===== config.mk =====
export PLATFORM = asap7
export DESIGN_NAME = vga_pixel_writer
export DESIGN_NICKNAME = d
export VERILOG_FILES = /design/src/rtl/vga_pkg.sv /design/src/rtl/vga_fb_addr.sv /design/src/rtl/vga_pixel_writer.sv
export SDC_FILE = /design/constraint.sdc
export NUM_CORES = 1
export LEC_CHECK = 0
export BUFFER_PORTS_ARGS = -buffer_cell BUFx2_ASAP7_75t_R
export CAP_MARGIN = 20
export CORE_MARGIN = 2
export CORE_UTILIZATION = 57
export CORNER = TC
export CTS_CLUSTER_DIAMETER = 30
export DETAILED_ROUTE_END_ITERATION = 8
export GPL_TIMING_DRIVEN = 0
export PLACE_DENSITY = 0.85
export SYNTH_ARGS = -nofsm -noshare
export SYNTH_HDL_FRONTEND = slang
export SYNTH_HIERARCHICAL = 1
export SYNTH_MINIMUM_KEEP_SIZE = 0
export SYNTH_SLANG_ARGS = --single-unit

===== constraint.sdc =====
# times in ps, capacitances in fF
create_clock -name clk -period 459 [get_ports clk]
set_input_delay 45.9 -clock clk [delete_from_list [all_inputs] [get_ports clk]]
set_output_delay 45.9 -clock clk [all_outputs]
set_load 2 [all_outputs]

===== src/rtl/vga_pkg.sv =====
// Shared definitions for the VGA framebuffer pixel writer and display reader.
// Optional clear sequence is enabled with the VGA_CLEAR_EN macro.
package vga_pkg;

  // Word address of framebuffer word 0 and framebuffer geometry
  localparam logic [31:0] WORD_ADDRESS_BASE_DEFAULT = 32'h3E80;
  localparam int          FB_ROWS_DEFAULT           = 96;
  localparam int          FB_WORDS                  = 4 * FB_ROWS_DEFAULT;  // 384

  // Display bus phase encodings
  localparam logic [1:0] VGA_INACTIVE   = 2'd0;
  localparam logic [1:0] VGA_PRE_ACTIVE = 2'd1;
  localparam logic [1:0] VGA_ACTIVE     = 2'd2;

  // Pixel writer FSM states
  typedef enum logic [2:0] {
    ST_IDLE,
    ST_READ_REQ,
    ST_READ_WAIT,
    ST_WRITE_REQ,
    ST_WRITE_WAIT
`ifdef VGA_CLEAR_EN
    , ST_CLEAR
`endif
  } wr_state_t;

endpackage


===== src/rtl/vga_fb_addr.sv =====
// Framebuffer address map: pixel (x, y) -> SRAM word address and bit index.
// Shared with the display reader so both sides agree on the bit order.
module vga_fb_addr
  import vga_pkg::*;
#(
  parameter logic [31:0] WORD_ADDRESS_BASE = WORD_ADDRESS_BASE_DEFAULT
) (
  input  logic [6:0]  i_x,
  input  logic [6:0]  i_y,
  output logic [31:0] o_word_addr,
  output logic [4:0]  o_bit_idx
);

  // Four 32-bit words per 128-pixel row; x[6:5] selects the word in the row
  assign o_word_addr = WORD_ADDRESS_BASE + {23'd0, i_y, 2'b00} + {30'd0, i_x[6:5]};

  // The display shifts words out LSB-first in reversed 5-bit order
  assign o_bit_idx = {i_x[0], i_x[1], i_x[2], i_x[3], i_x[4]};

endmodule


===== src/rtl/vga_pixel_writer.sv =====
// Read-modify-write of single framebuffer pixels in SRAM, deferred while the
// display owns the bus. Optional full-framebuffer clear with VGA_CLEAR_EN.
module vga_pixel_writer
  import vga_pkg::*;
#(
  parameter logic [31:0] WORD_ADDRESS_BASE = WORD_ADDRESS_BASE_DEFAULT,
  parameter int          FB_ROWS           = FB_ROWS_DEFAULT
) (
  input  logic        clk,
  input  logic        nrst,
  input  logic        pixel_valid,
  input  logic [6:0]  pixel_x,
  input  logic [6:0]  pixel_y,
  input  logic        pixel_value,
  output logic        pixel_ready,
  output logic        pixel_done,
  input  logic [1:0]  VGA_state,
  input  logic [31:0] SRAM_data_in,
  input  logic        SRAM_busy,
`ifdef VGA_CLEAR_EN
  input  logic        clear_req,
`endif
  output logic        read_en,
  output logic        write_en,
  output logic [31:0] word_address_dest,
  output logic [31:0] data_out,
  output logic [3:0]  byte_select
);

  localparam logic [7:0] ROWS8 = 8'(FB_ROWS);
`ifdef VGA_CLEAR_EN
  localparam logic [8:0] CLR_LAST = 9'(4 * FB_ROWS - 1);
`endif

  wr_state_t   r_state;
  wr_state_t   w_next;
  logic [6:0]  r_x;
  logic [6:0]  r_y;
  logic        r_value;
  logic        r_hold;
  logic        r_done;
  logic [31:0] r_data;
  logic [31:0] w_word_addr;
  logic [4:0]  w_bit_idx;
  logic [31:0] w_merged;
  logic        w_idle;
  logic        w_vga_idle;
  logic        w_in_range;
  logic        w_accept;
  logic        w_clear_start;
`ifdef VGA_CLEAR_EN
  logic [8:0]  r_clr_cnt;
  logic        r_clr_wait;
`endif

  vga_fb_addr #(
    .WORD_ADDRESS_BASE (WORD_ADDRESS_BASE)
  ) u_fb_addr (
    .i_x         (r_x),
    .i_y         (r_y),
    .o_word_addr (w_word_addr),
    .o_bit_idx   (w_bit_idx)
  );

  assign w_idle     = (r_state == ST_IDLE);
  assign w_vga_idle = (VGA_state == VGA_INACTIVE);
  assign w_in_range = ({1'b0, pixel_y} < ROWS8);

`ifdef VGA_CLEAR_EN
  // A clear may only start when the bus is free and no pixel is parked
  assign w_clear_start = clear_req & w_idle & ~r_hold & w_vga_idle;
`else
  assign w_clear_start = 1'b0;
`endif

  // A parked request or a starting clear blocks new pixel requests
  assign pixel_ready = w_idle & ~r_hold & ~w_clear_start;
  assign w_accept    = pixel_valid & pixel_ready;
  assign pixel_done  = r_done;

  // Read data with the target pixel replaced by the latched value
  always_comb begin
    w_merged            = SRAM_data_in;
    w_merged[w_bit_idx] = r_value;
  end

  // State register
  // NOTE: sequential state uses non-blocking assignments so every flop
  // samples pre-edge values regardless of block evaluation order.
  always_ff @(posedge clk or negedge nrst) begin
    if (!nrst) r_state <= ST_IDLE;
    else       r_state <= w_next;
  end

  // Next-state logic
  // NOTE: every combinational output gets a default first; a missing branch
  // would otherwise infer a latch.
  always_comb begin
    w_next = r_state;
    case (r_state)
      ST_IDLE: begin
        if (r_hold) begin
          if (w_vga_idle) w_next = ST_READ_REQ;
        end else if (w_accept && w_in_range && w_vga_idle) begin
          w_next = ST_READ_REQ;
        end
`ifdef VGA_CLEAR_EN
        else if (w_clear_start) begin
          w_next = ST_CLEAR;
        end
`endif
      end
      ST_READ_REQ:   w_next = ST_READ_WAIT;
      ST_READ_WAIT:  if (!SRAM_busy) w_next = ST_WRITE_REQ;
      ST_WRITE_REQ:  w_next = ST_WRITE_WAIT;
      ST_WRITE_WAIT: if (!SRAM_busy) w_next = ST_IDLE;
`ifdef VGA_CLEAR_EN
      ST_CLEAR:      if (r_clr_wait && !SRAM_busy && (r_clr_cnt == CLR_LAST)) w_next = ST_IDLE;
`endif
      default:       w_next = ST_IDLE;
    endcase
  end

  // Request latches, hold flag, modified word and the done pulse
  always_ff @(posedge clk or negedge nrst) begin
    if (!nrst) begin
      r_x     <= '0;
      r_y     <= '0;
      r_value <= 1'b0;
      r_hold  <= 1'b0;
      r_done  <= 1'b0;
      r_data  <= '0;
    end else begin
      r_done <= 1'b0;
      if (w_accept) begin
        r_x     <= pixel_x;
        r_y     <= pixel_y;
        r_value <= pixel_value;
        if (!w_in_range)      r_done <= 1'b1;  // off-screen row: drop, no SRAM access
        else if (!w_vga_idle) r_hold <= 1'b1;  // display owns the bus: park it
      end
      if (w_idle && r_hold && w_vga_idle) r_hold <= 1'b0;
      if ((r_state == ST_READ_WAIT) && !SRAM_busy) r_data <= w_merged;
      if ((r_state == ST_WRITE_WAIT) && !SRAM_busy) r_done <= 1'b1;
`ifdef VGA_CLEAR_EN
      if (r_state == ST_CLEAR && r_clr_wait && !SRAM_busy && (r_clr_cnt == CLR_LAST)) r_done <= 1'b1;
`endif
    end
  end

`ifdef VGA_CLEAR_EN
  // Clear word counter: alternate one write cycle with a wait-for-idle phase
  always_ff @(posedge clk or negedge nrst) begin
    if (!nrst) begin
      r_clr_cnt  <= '0;
      r_clr_wait <= 1'b0;
    end else if (w_clear_start) begin
      r_clr_cnt  <= '0;
      r_clr_wait <= 1'b0;
    end else if (r_state == ST_CLEAR) begin
      if (!r_clr_wait) begin
        r_clr_wait <= 1'b1;
      end else if (!SRAM_busy) begin
        r_clr_wait <= 1'b0;
        if (r_clr_cnt != CLR_LAST) r_clr_cnt <= r_clr_cnt + 9'd1;
      end
    end
  end
`endif

  // SRAM request outputs decoded from the current state
  always_comb begin
    read_en           = 1'b0;
    write_en          = 1'b0;
    word_address_dest = '0;
    data_out          = '0;
    case (r_state)
      ST_READ_REQ: begin
        read_en           = 1'b1;
        word_address_dest = w_word_addr;
      end
      ST_READ_WAIT:  word_address_dest = w_word_addr;
      ST_WRITE_REQ: begin
        write_en          = 1'b1;
        word_address_dest = w_word_addr;
        data_out          = r_data;
      end
      ST_WRITE_WAIT: word_address_dest = w_word_addr;
`ifdef VGA_CLEAR_EN
      ST_CLEAR: begin
        write_en          = ~r_clr_wait;
        word_address_dest = WORD_ADDRESS_BASE + {23'd0, r_clr_cnt};
      end
`endif
      default: ;
    endcase
  end

  assign byte_select = (read_en | write_en) ? 4'hF : 4'h0;

endmodule


==> results of run 1 <==
## power by group
group,internal [mW],switching [mW]
registers,0.229,0.0529
logic,0.287,0.318
clock network,0.0227,0.0405
## state kept, by name, summed over array words and instances (netlist names)
register	flops
pixel_done	1
r_x	7
r_data	32
r_y	7
r_value	1
r_hold	1
r_state	3
## final cells by class
cell class	count	area, um^2	share of cell area
sequential	52	19.7	0.296
multi-input combinational	233	24.3	0.365
clock buffer	8	0.685	0.0103
buffer	67	5.48	0.0823
inverter	29	1.27	0.0190
tie	69	3.02	0.0453
tap	68	1.98	0.0298
timing repair buffer	139	10.1	0.152
## worst paths after layout
path                                        startpoint                      to  slack, ps  depth (start not counted)
worst max-delay path            r_state[2]$_DFFE_PN0P_            data_out[19]        104                          7
worst min-delay path                        pixel_x[5]      r_x[5]$_DFFE_PN0P_          3                          2
worst max register to register      r_x[4]$_DFFE_PN0P_  r_data[28]$_DFFE_PN0P_        175                          8
worst min register to register  r_data[21]$_DFFE_PN0P_  r_data[21]$_DFFE_PN0P_         57                          1
max in group asynchronous                         nrst  r_data[11]$_DFFE_PN0P_        379                          1
min in group asynchronous                         nrst  r_data[14]$_DFFE_PN0P_         17                          1
## metrics by stage
| stage | util | power [mW] | hold WS [ps] |
|---|---|---|---|
| 2_1_floorplan | - | 0.763 | 24.7 |
| 3_3_place_gp | 0.737 | 0.877 | 58.4 |
| 3_5_place_dp | 0.737 | 0.886 | 59.0 |
| 4_1_cts | 0.769 | 0.949 | 1.28 |
| 5_1_grt | 0.772 | 0.987 | 0.287 |
| 6_report | 0.772 | 0.950 | 3.17 |
## placed cells by master, fill, tap and decap left out, drive strengths merged
cell type and n:
AND2 37, AND3 2, AND4 3, AO21 17, AO32 1, AO33 1, AOI21 4, AOI22 28
BUF 214, DFFASRHQN 52, INV 29, NAND2 7, NAND3 1, NOR2 48, OA21 29, OA211 4
OAI21 32, OR2 3, OR3 13, TIEHI 52, TIELO 17, XNOR2 1, XOR2 2
## logic make-up (layout without fill, tap and decap cells)
group / after synthesis / in the layout / synth area share
compound gates: 116 / 116 / 0.268
flops: 52 / 52 / 0.387
simple gates: 114 / 114 / 0.201
other cells: 2 / 69 / 0.00172
buf+inv: 96 / 243 / 0.133
xor+xnor: 3 / 3 / 0.00974
## layer usage
layer / up-vias / global-route usage / share of wire
M5: 0 / 0.0308 / 0.065
M2: 2152 / 0.173 / 0.33
M1: 1580 / - / -
M3: 325 / 0.166 / 0.48
M4: 79 / 0.0340 / 0.13
M6: 0 / 0 / 0
M7: - / 0 / 0
## worst max-delay path, stage by stage, from the launching register on
cell and delay [ps]:
DFFASRHQNx1 63, BUFx3 26, INVx1 20, OR3x1 31, BUFx2 30, BUFx3 37
NOR2x1 15, BUFx2 23
==> metrics.yaml, run 1 <==
run_status:
  outcome: "finished, final reports clean"
yosys:
  synth_area_um2: 50.9
  yosysMostFrequentCell: "BUFx2"
  synth_warnings: 33
  seq_area_frac_synth: 0.387
  syn_avg_cell_area_um2: 0.133
  ys_top_cells_by_area: "DFFASRHQNx1 (39%), NOR2x1 (8.3%), AOI22x1 (8.0%), BUFx2 (7.7%), OAI21x1 (7.3%)"
  ys.flop_type: "DFFASRHQNx1"
  ys_seq_elements: 52
  yosysUniqueCellTypes: 30
  synthArstFlopShare: 1.00
  synth_top_cell_area_share: 0.387
  synth_area_leader_cell: "DFFASRHQNx1"
  synth_common_cells: "BUFx2 (54), DFFASRHQNx1 (52), NOR2x1 (48)"
  syn_inst: 383
global_route:
  grt_max_degree: 53
  track_usage: 0.0827
  grt_pass1_vias: 3856
  grt_pass1_wl_um: 1960
  gr-total-overflow: 0
sta:
  finClkSkew_ps: 6.32
  rsz0062_at_grt: "false"
  setup_viol: 0
  hold_violations: 0
  fmax_mhz: 2820
  setup_ws_ps: 104
  relSlewSlack: 0.235
  maxSlewViolCount: 0
  min_period_ps: 355
  tns_ps: 0
  worst_pin_slew_ps: 245
  finalCritPeriodShare: 0.774
clock_network:
  ctsHtreeMaxLevel: 2
  clock-sinks: 52
  root_buffer: "BUFx2"
  cts_tree: "built"
  clockBufferDepth: 2
  cts_setup_buffers: 0
  cts-hold-fix-buffers: 28
  clk_latency_ps: 59
  clk_pin_slew_ps: 45
  cts-resized-gates: 0
  numCtsBuffers: 5
layout:
  fin_area_um2: 66.6
  nets: 649
  final_layout_size_suffix_gt1_frac: 0.508
  n_fill_cell: 447
  final_cells: 665
  areaGrowthSynthToFinish_pct: 30.9
  diodes: 0
detailed_routing:
  dr.pass1.iters: 4
  m4_length_um: 156
  via_per_inst: 6.22
  drt-m2-wl_um: 412
  drt-initial-drc-count: 48
  routedWlPerCell_um: 1.88
  num_vias: 4136
  wl_um: 1250
  drc: 0
  wl_m3_um: 598
  detail-route-antenna-nets: 0
worst_setup_path:
  startpoint_type: "register"
  critical_path.max_fanout: 10
  critPathKind: "register to output port"
  crit_required_ps: 413
  cp-end-kind: "output port"
  worstPathArrival_ps: 309
power_and_ir_drop:
  leakage_nw: 51.3
  power_density_nw_per_um2: 14300
  ir_drop_mv: 3.45
floorplanning:
  initial_core_util: 0.590
  die_area_um2: 181
  ios: 125
  num_rows: 34
  die_h_um: 13.4
  coreArea_um2: 86.3
  die_w_um: 13.4
placed_design:
  placedInstanceArea_um2: 63.6
  dpl.cell_count: 625
  dp_hpwl_um: 991
  dp_slack_ps: 177
  port_buffers: 107
  place.gp.congestion: 0.559
min_path:
  hold_class: "input port to register"
job:
  drv_cap: 0
Power figures use the tool's default switching activity.
==> run 2: changes to the inputs <==
--- a/config.mk
+++ b/config.mk
@@ -8,12 +8,12 @@
 export BUFFER_PORTS_ARGS = -buffer_cell BUFx2_ASAP7_75t_R
 export CAP_MARGIN = 20
 export CORE_MARGIN = 2
-export CORE_UTILIZATION = 57
+export CORE_UTILIZATION = 48
 export CORNER = TC
 export CTS_CLUSTER_DIAMETER = 30
 export DETAILED_ROUTE_END_ITERATION = 8
 export GPL_TIMING_DRIVEN = 0
-export PLACE_DENSITY = 0.85
+export PLACE_DENSITY = 0.76
 export SYNTH_ARGS = -nofsm -noshare
 export SYNTH_HDL_FRONTEND = slang
 export SYNTH_HIERARCHICAL = 1
==> constraint.sdc (replaced) <==
# times in ps, capacitances in fF
create_clock -name clk -period 320 [get_ports clk]
set_input_delay 32 -clock clk [delete_from_list [all_inputs] [get_ports clk]]
set_output_delay 32 -clock clk [all_outputs]
set_load 2 [all_outputs]
==> run 2 against run 1 <==
Non-clock buffer count rose by 53. Critical endpoint is now word_address_dest[5]. Highest routed layer unchanged. Clock power rose by 57%. Count of clock-buffer cells in the layout fell by 1. Largest cell class unchanged. Setup slack got worse by 97 ps. Via count rose by 7.2%.
==> metrics.yaml, run 2 (synthesis gave the netlist of run 1 again) <==
clock_network:
  numCtsBuffers: 5
  clk_latency_ps: 59
  clk_pin_slew_ps: 47
  ctsHtreeMaxLevel: 2
  clock-sinks: 52
  cts_tree: "built"
  clockBufferDepth: 2
  root_buffer: "BUFx2"
detailed_routing:
  detail-route-antenna-nets: 0
  wl_um: 1420
  dr.pass1.iters: 3
  via_per_inst: 6.12
  drc: 0
  routedWlPerCell_um: 1.96
  num_vias: 4432
  drt-initial-drc-count: 105
floorplanning:
  num_rows: 37
  die_area_um2: 204
  initial_core_util: 0.499
  coreArea_um2: 102
  ios: 125
  die_h_um: 14.3
  die_w_um: 14.3
layout:
  top_register: "r_data"
  largest_reg_flops: 32
  final_layout_size_suffix_gt1_frac: 0.549
  diodes: 0
  areaGrowthSynthToFinish_pct: 43.7
  reg_top3: "r_data (32), r_x (7), r_y (7)"
  final_cell_mix: "BUFx2 (213), DFFASRHQNx1 (52), TIEHIx1 (52)"
  nets: 702
  final_cells: 724
  layout_commonest_cell: "BUFx2"
  fin_area_um2: 73.1
placed_design:
  dp_hpwl_um: 1020
  placedInstanceArea_um2: 63.8
  dpl.cell_count: 631
  port_buffers: 107
  place.gp.congestion: 0.558
global_route:
  gr-total-overflow: 0
  grt_max_degree: 53
  grt_pass1_vias: 3980
  track_usage: 0.0772
  grt_pass1_wl_um: 2060
worst_setup_path:
  critPathKind: "register to output port"
  rr_worst_depth: 8
  worstPathArrival_ps: 281
  critical_path.max_fanout: 7
  cp-end-kind: "output port"
  crit_required_ps: 288
  startpoint_type: "register"
  reg2reg_from: "r_x[3]$_DFFE_PN0P_"
  worstReg2RegEnd: "r_data[28]$_DFFE_PN0P_"
  r2r_slack_ps: 36
sta:
  finalCritPeriodShare: 0.979
  finClkSkew_ps: 6.74
  holdWs_ps: 1.53
  relSlewSlack: 0.238
  tns_ps: 0
  setup_viol: 0
  maxSlewViolCount: 0
  fmax_mhz: 3190
  rsz0062_at_grt: "true"
  worst_pin_slew_ps: 244
  min_period_ps: 313
  hold_violations: 0
min_path:
  hold_path.startpoint: "SRAM_data_in[11]"
  holdPathStages: 4
  whs_endpoint: "r_data[11]$_DFFE_PN0P_"
  hold_class: "input port to register"
power_and_ir_drop:
  leakage_nw: 61.1
  power_density_nw_per_um2: 21600
  ir_drop_mv: 6.27
  power_mw: 1.58
run_status:
  outcome: "finished, final reports clean"
job:
  drv_cap: 0
## run 2: worst max-delay path, stage by stage (launching register included)
cell and delay, ps:
DFFASRHQNx1 67, BUFx6f 23, AND2x4 20, XNOR2x2 46
BUFx6f 25, AND2x2 21, BUFx6f 17
## run 2: power breakdown
part,switching [mW],internal [mW]
registers,0.0771,0.328
logic,0.506,0.568
clock network,0.0611,0.0383
total,0.644,0.934
## run 2: final cells by class
cell class	count	area, um^2
Fill cell	513	28.8
Multi-Input combinational cell	233	24.7
Sequential cell	52	19.7
Timing Repair Buffer	192	15.5
Buffer	67	5.95
Tie cell	69	3.02
Tap cell	74	2.16
Inverter	29	1.28
Clock buffer	7	0.714
Clock inverter	1	0.0729
## run 2: per-stage QoR
step	utilization	setup WS [ps]
3_5_place_dp	0.625	44.9
2_1_floorplan	-	61.4
5_1_grt	0.717	-4.26
3_3_place_gp	0.625	46.4
4_1_cts	0.676	2.30
6_report	0.717	6.86
## run 2: how the worst max path moves through the flow
stage | startpoint | cells past startpoint | slack, ps | end
after floorplan | r_x[3]$_DFFE_PN0P_ | 8 | 61 | r_data[28]$_DFFE_PN0P_
after global placement | r_x[4]$_DFFE_PN0P_ | 8 | 46 | r_data[28]$_DFFE_PN0P_
after detailed placement | r_x[4]$_DFFE_PN0P_ | 8 | 45 | r_data[28]$_DFFE_PN0P_
after CTS | r_state[2]$_DFFE_PN0P_ | 7 | 2 | data_out[0]
after global routing | r_state[2]$_DFFE_PN0P_ | 7 | -4 | data_out[23]
final | r_state[0]$_DFFE_PN0P_ | 6 | 7 | word_address_dest[5]
## run 2: what timing repair did
item,4_1_cts,5_1_grt
endpoints found under the setup margin,44,45
cloned,3,1
resized for setup,26,39
hold buffers,46,19
setup buffers,1,15
endpoints found under the hold margin,46,19
pin swaps,1,1
## run 2: routing by layer
metal / track usage / up-vias / wire [um]
M7: 0 / - / 0
M2: 0.161 / 2325 / 466
M4: 0.0318 / 89 / 162
M1: - / 1686 / -
M6: 0 / 0 / 0
M3: 0.156 / 332 / 718
M5: 0.0275 / 0 / 75
==> run 3: changes to the inputs <==
--- a/config.mk
+++ b/config.mk
@@ -10,12 +10,12 @@
 export CORE_MARGIN = 2
 export CORE_UTILIZATION = 48
 export CORNER = TC
+export CTS_BUF_LIST = BUFx8_ASAP7_75t_R
 export CTS_CLUSTER_DIAMETER = 30
 export DETAILED_ROUTE_END_ITERATION = 8
 export GPL_TIMING_DRIVEN = 0
-export PLACE_DENSITY = 0.76
+export PLACE_DENSITY = 0.77
+export RECOVER_POWER = 25
 export SYNTH_ARGS = -nofsm -noshare
 export SYNTH_HDL_FRONTEND = slang
-export SYNTH_HIERARCHICAL = 1
-export SYNTH_MINIMUM_KEEP_SIZE = 0
 export SYNTH_SLANG_ARGS = --single-unit
==> run 3 against run 2 <==
The run now ends with negative hold slack unresolved. Area after synthesis decreased by 7.2%. First-iteration DRC count decreased by 43%. Sequential share of layout area rose by 4.0 points. Non-clock buffer count down 69. Wire length decreased by 13%. Count of clock-buffer cells in the layout shrank 2. Synthesized cell count fell by 13%. Power shrank 18%. Combinational power decreased by 28%. Critical endpoint is now data_out[29].
==> metrics.yaml, run 3 <==
run_status:
  outcome: "complete, but fails checks"
  violations: "negative hold slack"
layout:
  multi_input_area_um2: 22.3
  final_cell_mix: "BUFx2 (168), NOR2x1 (57), DFFASRHQNx1 (52), TIEHIx1 (52), OAI21x1 (32)"
  areaGrowthSynthToFinish_pct: 34.8
  reg_top3: "r_data (32), r_x (7), r_y (7)"
  nets: 596
  diodes: 0
  final_cells: 616
  n_fill_cell: 548
  largest_reg_flops: 32
  final_layout_size_suffix_gt1_frac: 0.472
  top_register: "r_data"
  ff_latch_area_um2: 19.7
  layout_commonest_cell: "BUFx2"
floorplanning:
  ios: 125
  num_rows: 36
  coreArea_um2: 95.5
  initial_core_util: 0.495
  die_area_um2: 194
  die_h_um: 13.9
  die_w_um: 13.9
power_and_ir_drop:
  leakage_nw: 49.0
  ir_drop_mv: 5.24
  power_mw: 1.30
  power_density_nw_per_um2: 20400
placed_design:
  place.gp.congestion: 0.563
  port_buffers: 107
  dp_hpwl_um: 964
  dpl.cell_count: 579
global_route:
  gr-total-overflow: 0
  grt_pass1_wl_um: 1920
  grt_pass1_vias: 3553
  grt_max_degree: 53
  track_usage: 0.0763
sta:
  setup_viol: 0
  fmax_mhz: 3190
  finalCritPeriodShare: 0.981
  worst_pin_slew_ps: 233
  hold_violations: 1
  relSlewSlack: 0.272
  finClkSkew_ps: 2.84
  min_period_ps: 314
  maxSlewViolCount: 0
  holdWs_ps: -0.175
clock_network:
  clockBufferDepth: 2
  numCtsBuffers: 5
  root_buffer: "BUFx8"
  ctsHtreeMaxLevel: 2
  cts_tree: "built"
  clock-sinks: 52
  clk_latency_ps: 50
  clk_pin_slew_ps: 18
yosys:
  syn_inst: 333
  syn_avg_cell_area_um2: 0.142
  synth_common_cells: "NOR2x1 (57), DFFASRHQNx1 (52), BUFx2 (44)"
  yosysMostFrequentCell: "NOR2x1"
  ys_seq_elements: 52
  synth_area_um2: 47.2
  synth_compound_gate_area_share: 0.293
  synth-xor-area-share: 0.0102
  synth_top_cell_area_share: 0.417
  synthArstFlopShare: 1.00
  yosysUniqueCellTypes: 31
  ys_top_cells_by_area: "DFFASRHQNx1 (42%), NOR2x1 (11%), AOI22x1 (8.6%), OAI21x1 (7.9%), BUFx2 (6.8%)"
  synth_comb_area_leader: "compound AO/OA/AOI/OAI gates"
  synth_area_leader_cell: "DFFASRHQNx1"
  ys.flop_type: "DFFASRHQNx1"
  synth_fa_ha_area_frac: 0
  synth-simple-area-share: 0.168
  synth_warnings: 1
  seq_area_frac_synth: 0.417
detailed_routing:
  wl_m3_um: 579
  dr.pass1.iters: 2
  routedWlPerCell_um: 2.02
  m4_length_um: 155
  drt-initial-drc-count: 60
  num_vias: 3879
  via_per_inst: 6.30
  wl_um: 1240
  drc: 0
  drt-m2-wl_um: 435
  detail-route-antenna-nets: 0
worst_setup_path:
  critPathKind: "register to output port"
  worstPathArrival_ps: 282
  critical_path.max_fanout: 10
  crit_required_ps: 288
  cp-end-kind: "output port"
  startpoint_type: "register"
min_path:
  hold_class: "input port to register"
job:
  drv_cap: 0
## run 3: metrics by stage
stage | worst slack, ps | instance area, um^2 | hold WS (ps) | utilization | setup TNS (ps)
after floorplan | 58.1 | 50.2 | 10.8 | - | 0
after global placement | 35.5 | 60.1 | 54.2 | 0.629 | 0
after detailed placement | 32.9 | 60.1 | 54.4 | 0.629 | 0
after CTS | -3.30 | 62.9 | 0.0424 | 0.659 | -54.8
after global routing | -0.868 | 63.7 | 0.0484 | 0.667 | -0.868
final | 6.12 | 63.7 | -0.175 | 0.667 | 0
## run 3: cells by family after synthesis
logic type | count (synthesis)
XOR/XNOR | 3
flip-flops | 52
AO/OA/AOI/OAI | 118
AND/OR/NAND/NOR | 88
other | 2
buffers and inverters | 70
## run 3: power by group
part | leakage (nW) | internal (mW) | switching (mW) | total, mW
Combinational | 38.2 | 0.361 | 0.411 | 0.772
Sequential | 9.48 | 0.331 | 0.0791 | 0.410
Clock | 1.35 | 0.0562 | 0.0634 | 0.120
## run 3: final timing paths
kind | startpoint | to | slack [ps] | depth (start not counted)
max | r_state[2]$_DFFE_PN0P_ | data_out[29] | 6 | 7
min reg2reg | r_data[21]$_DFFE_PN0P_ | r_data[21]$_DFFE_PN0P_ | 58 | 1
max in group asynchronous | nrst | r_state[1]$_DFFE_PN0P_ | 248 | 1
min | SRAM_data_in[13] | r_data[13]$_DFFE_PN0P_ | -0.2 | 3
min in group asynchronous | nrst | r_data[23]$_DFFE_PN0P_ | 25 | 1
max reg2reg | r_state[0]$_DFFE_PN0P_ | r_data[29]$_DFFE_PN0P_ | 55 | 7
## run 3: repair_timing
action / CTS / global route
cloned: 0 / 2
hold endpoints to repair: 20 / 1
gates resized for setup: 4 / 11
endpoints found under the setup margin: 35 / 34
setup buffers: 3 / 3
hold buffers: 20 / 1
pin swaps: 1 / 1
## run 3: critical path: stages, from the launching register on
cell         delay [ps]
DFFASRHQNx1          58
BUFx4f               25
INVx1                17
OR3x1                32
BUFx3                29
BUFx6f               29
NOR2x1               13
BUFx2                23
## run 3: layer usage
metal  vias up  GRT usage
M1        1454          -
M2        2069      0.157
M3         282      0.151
M4          72     0.0388
M5           2     0.0266
M6           0          0
M7           -          0
## run 3: final cells by class
type / count / area share
plain buffers: 54 / 0.0746
clock buffers: 5 / 0.0137
clock inverters: 3 / 0.00275
inverters: 16 / 0.0112
multi-input cells: 209 / 0.350
flip-flops and latches: 52 / 0.310
well taps: 72 / 0.0330
tie cells: 69 / 0.0474
repair buffers: 136 / 0.158
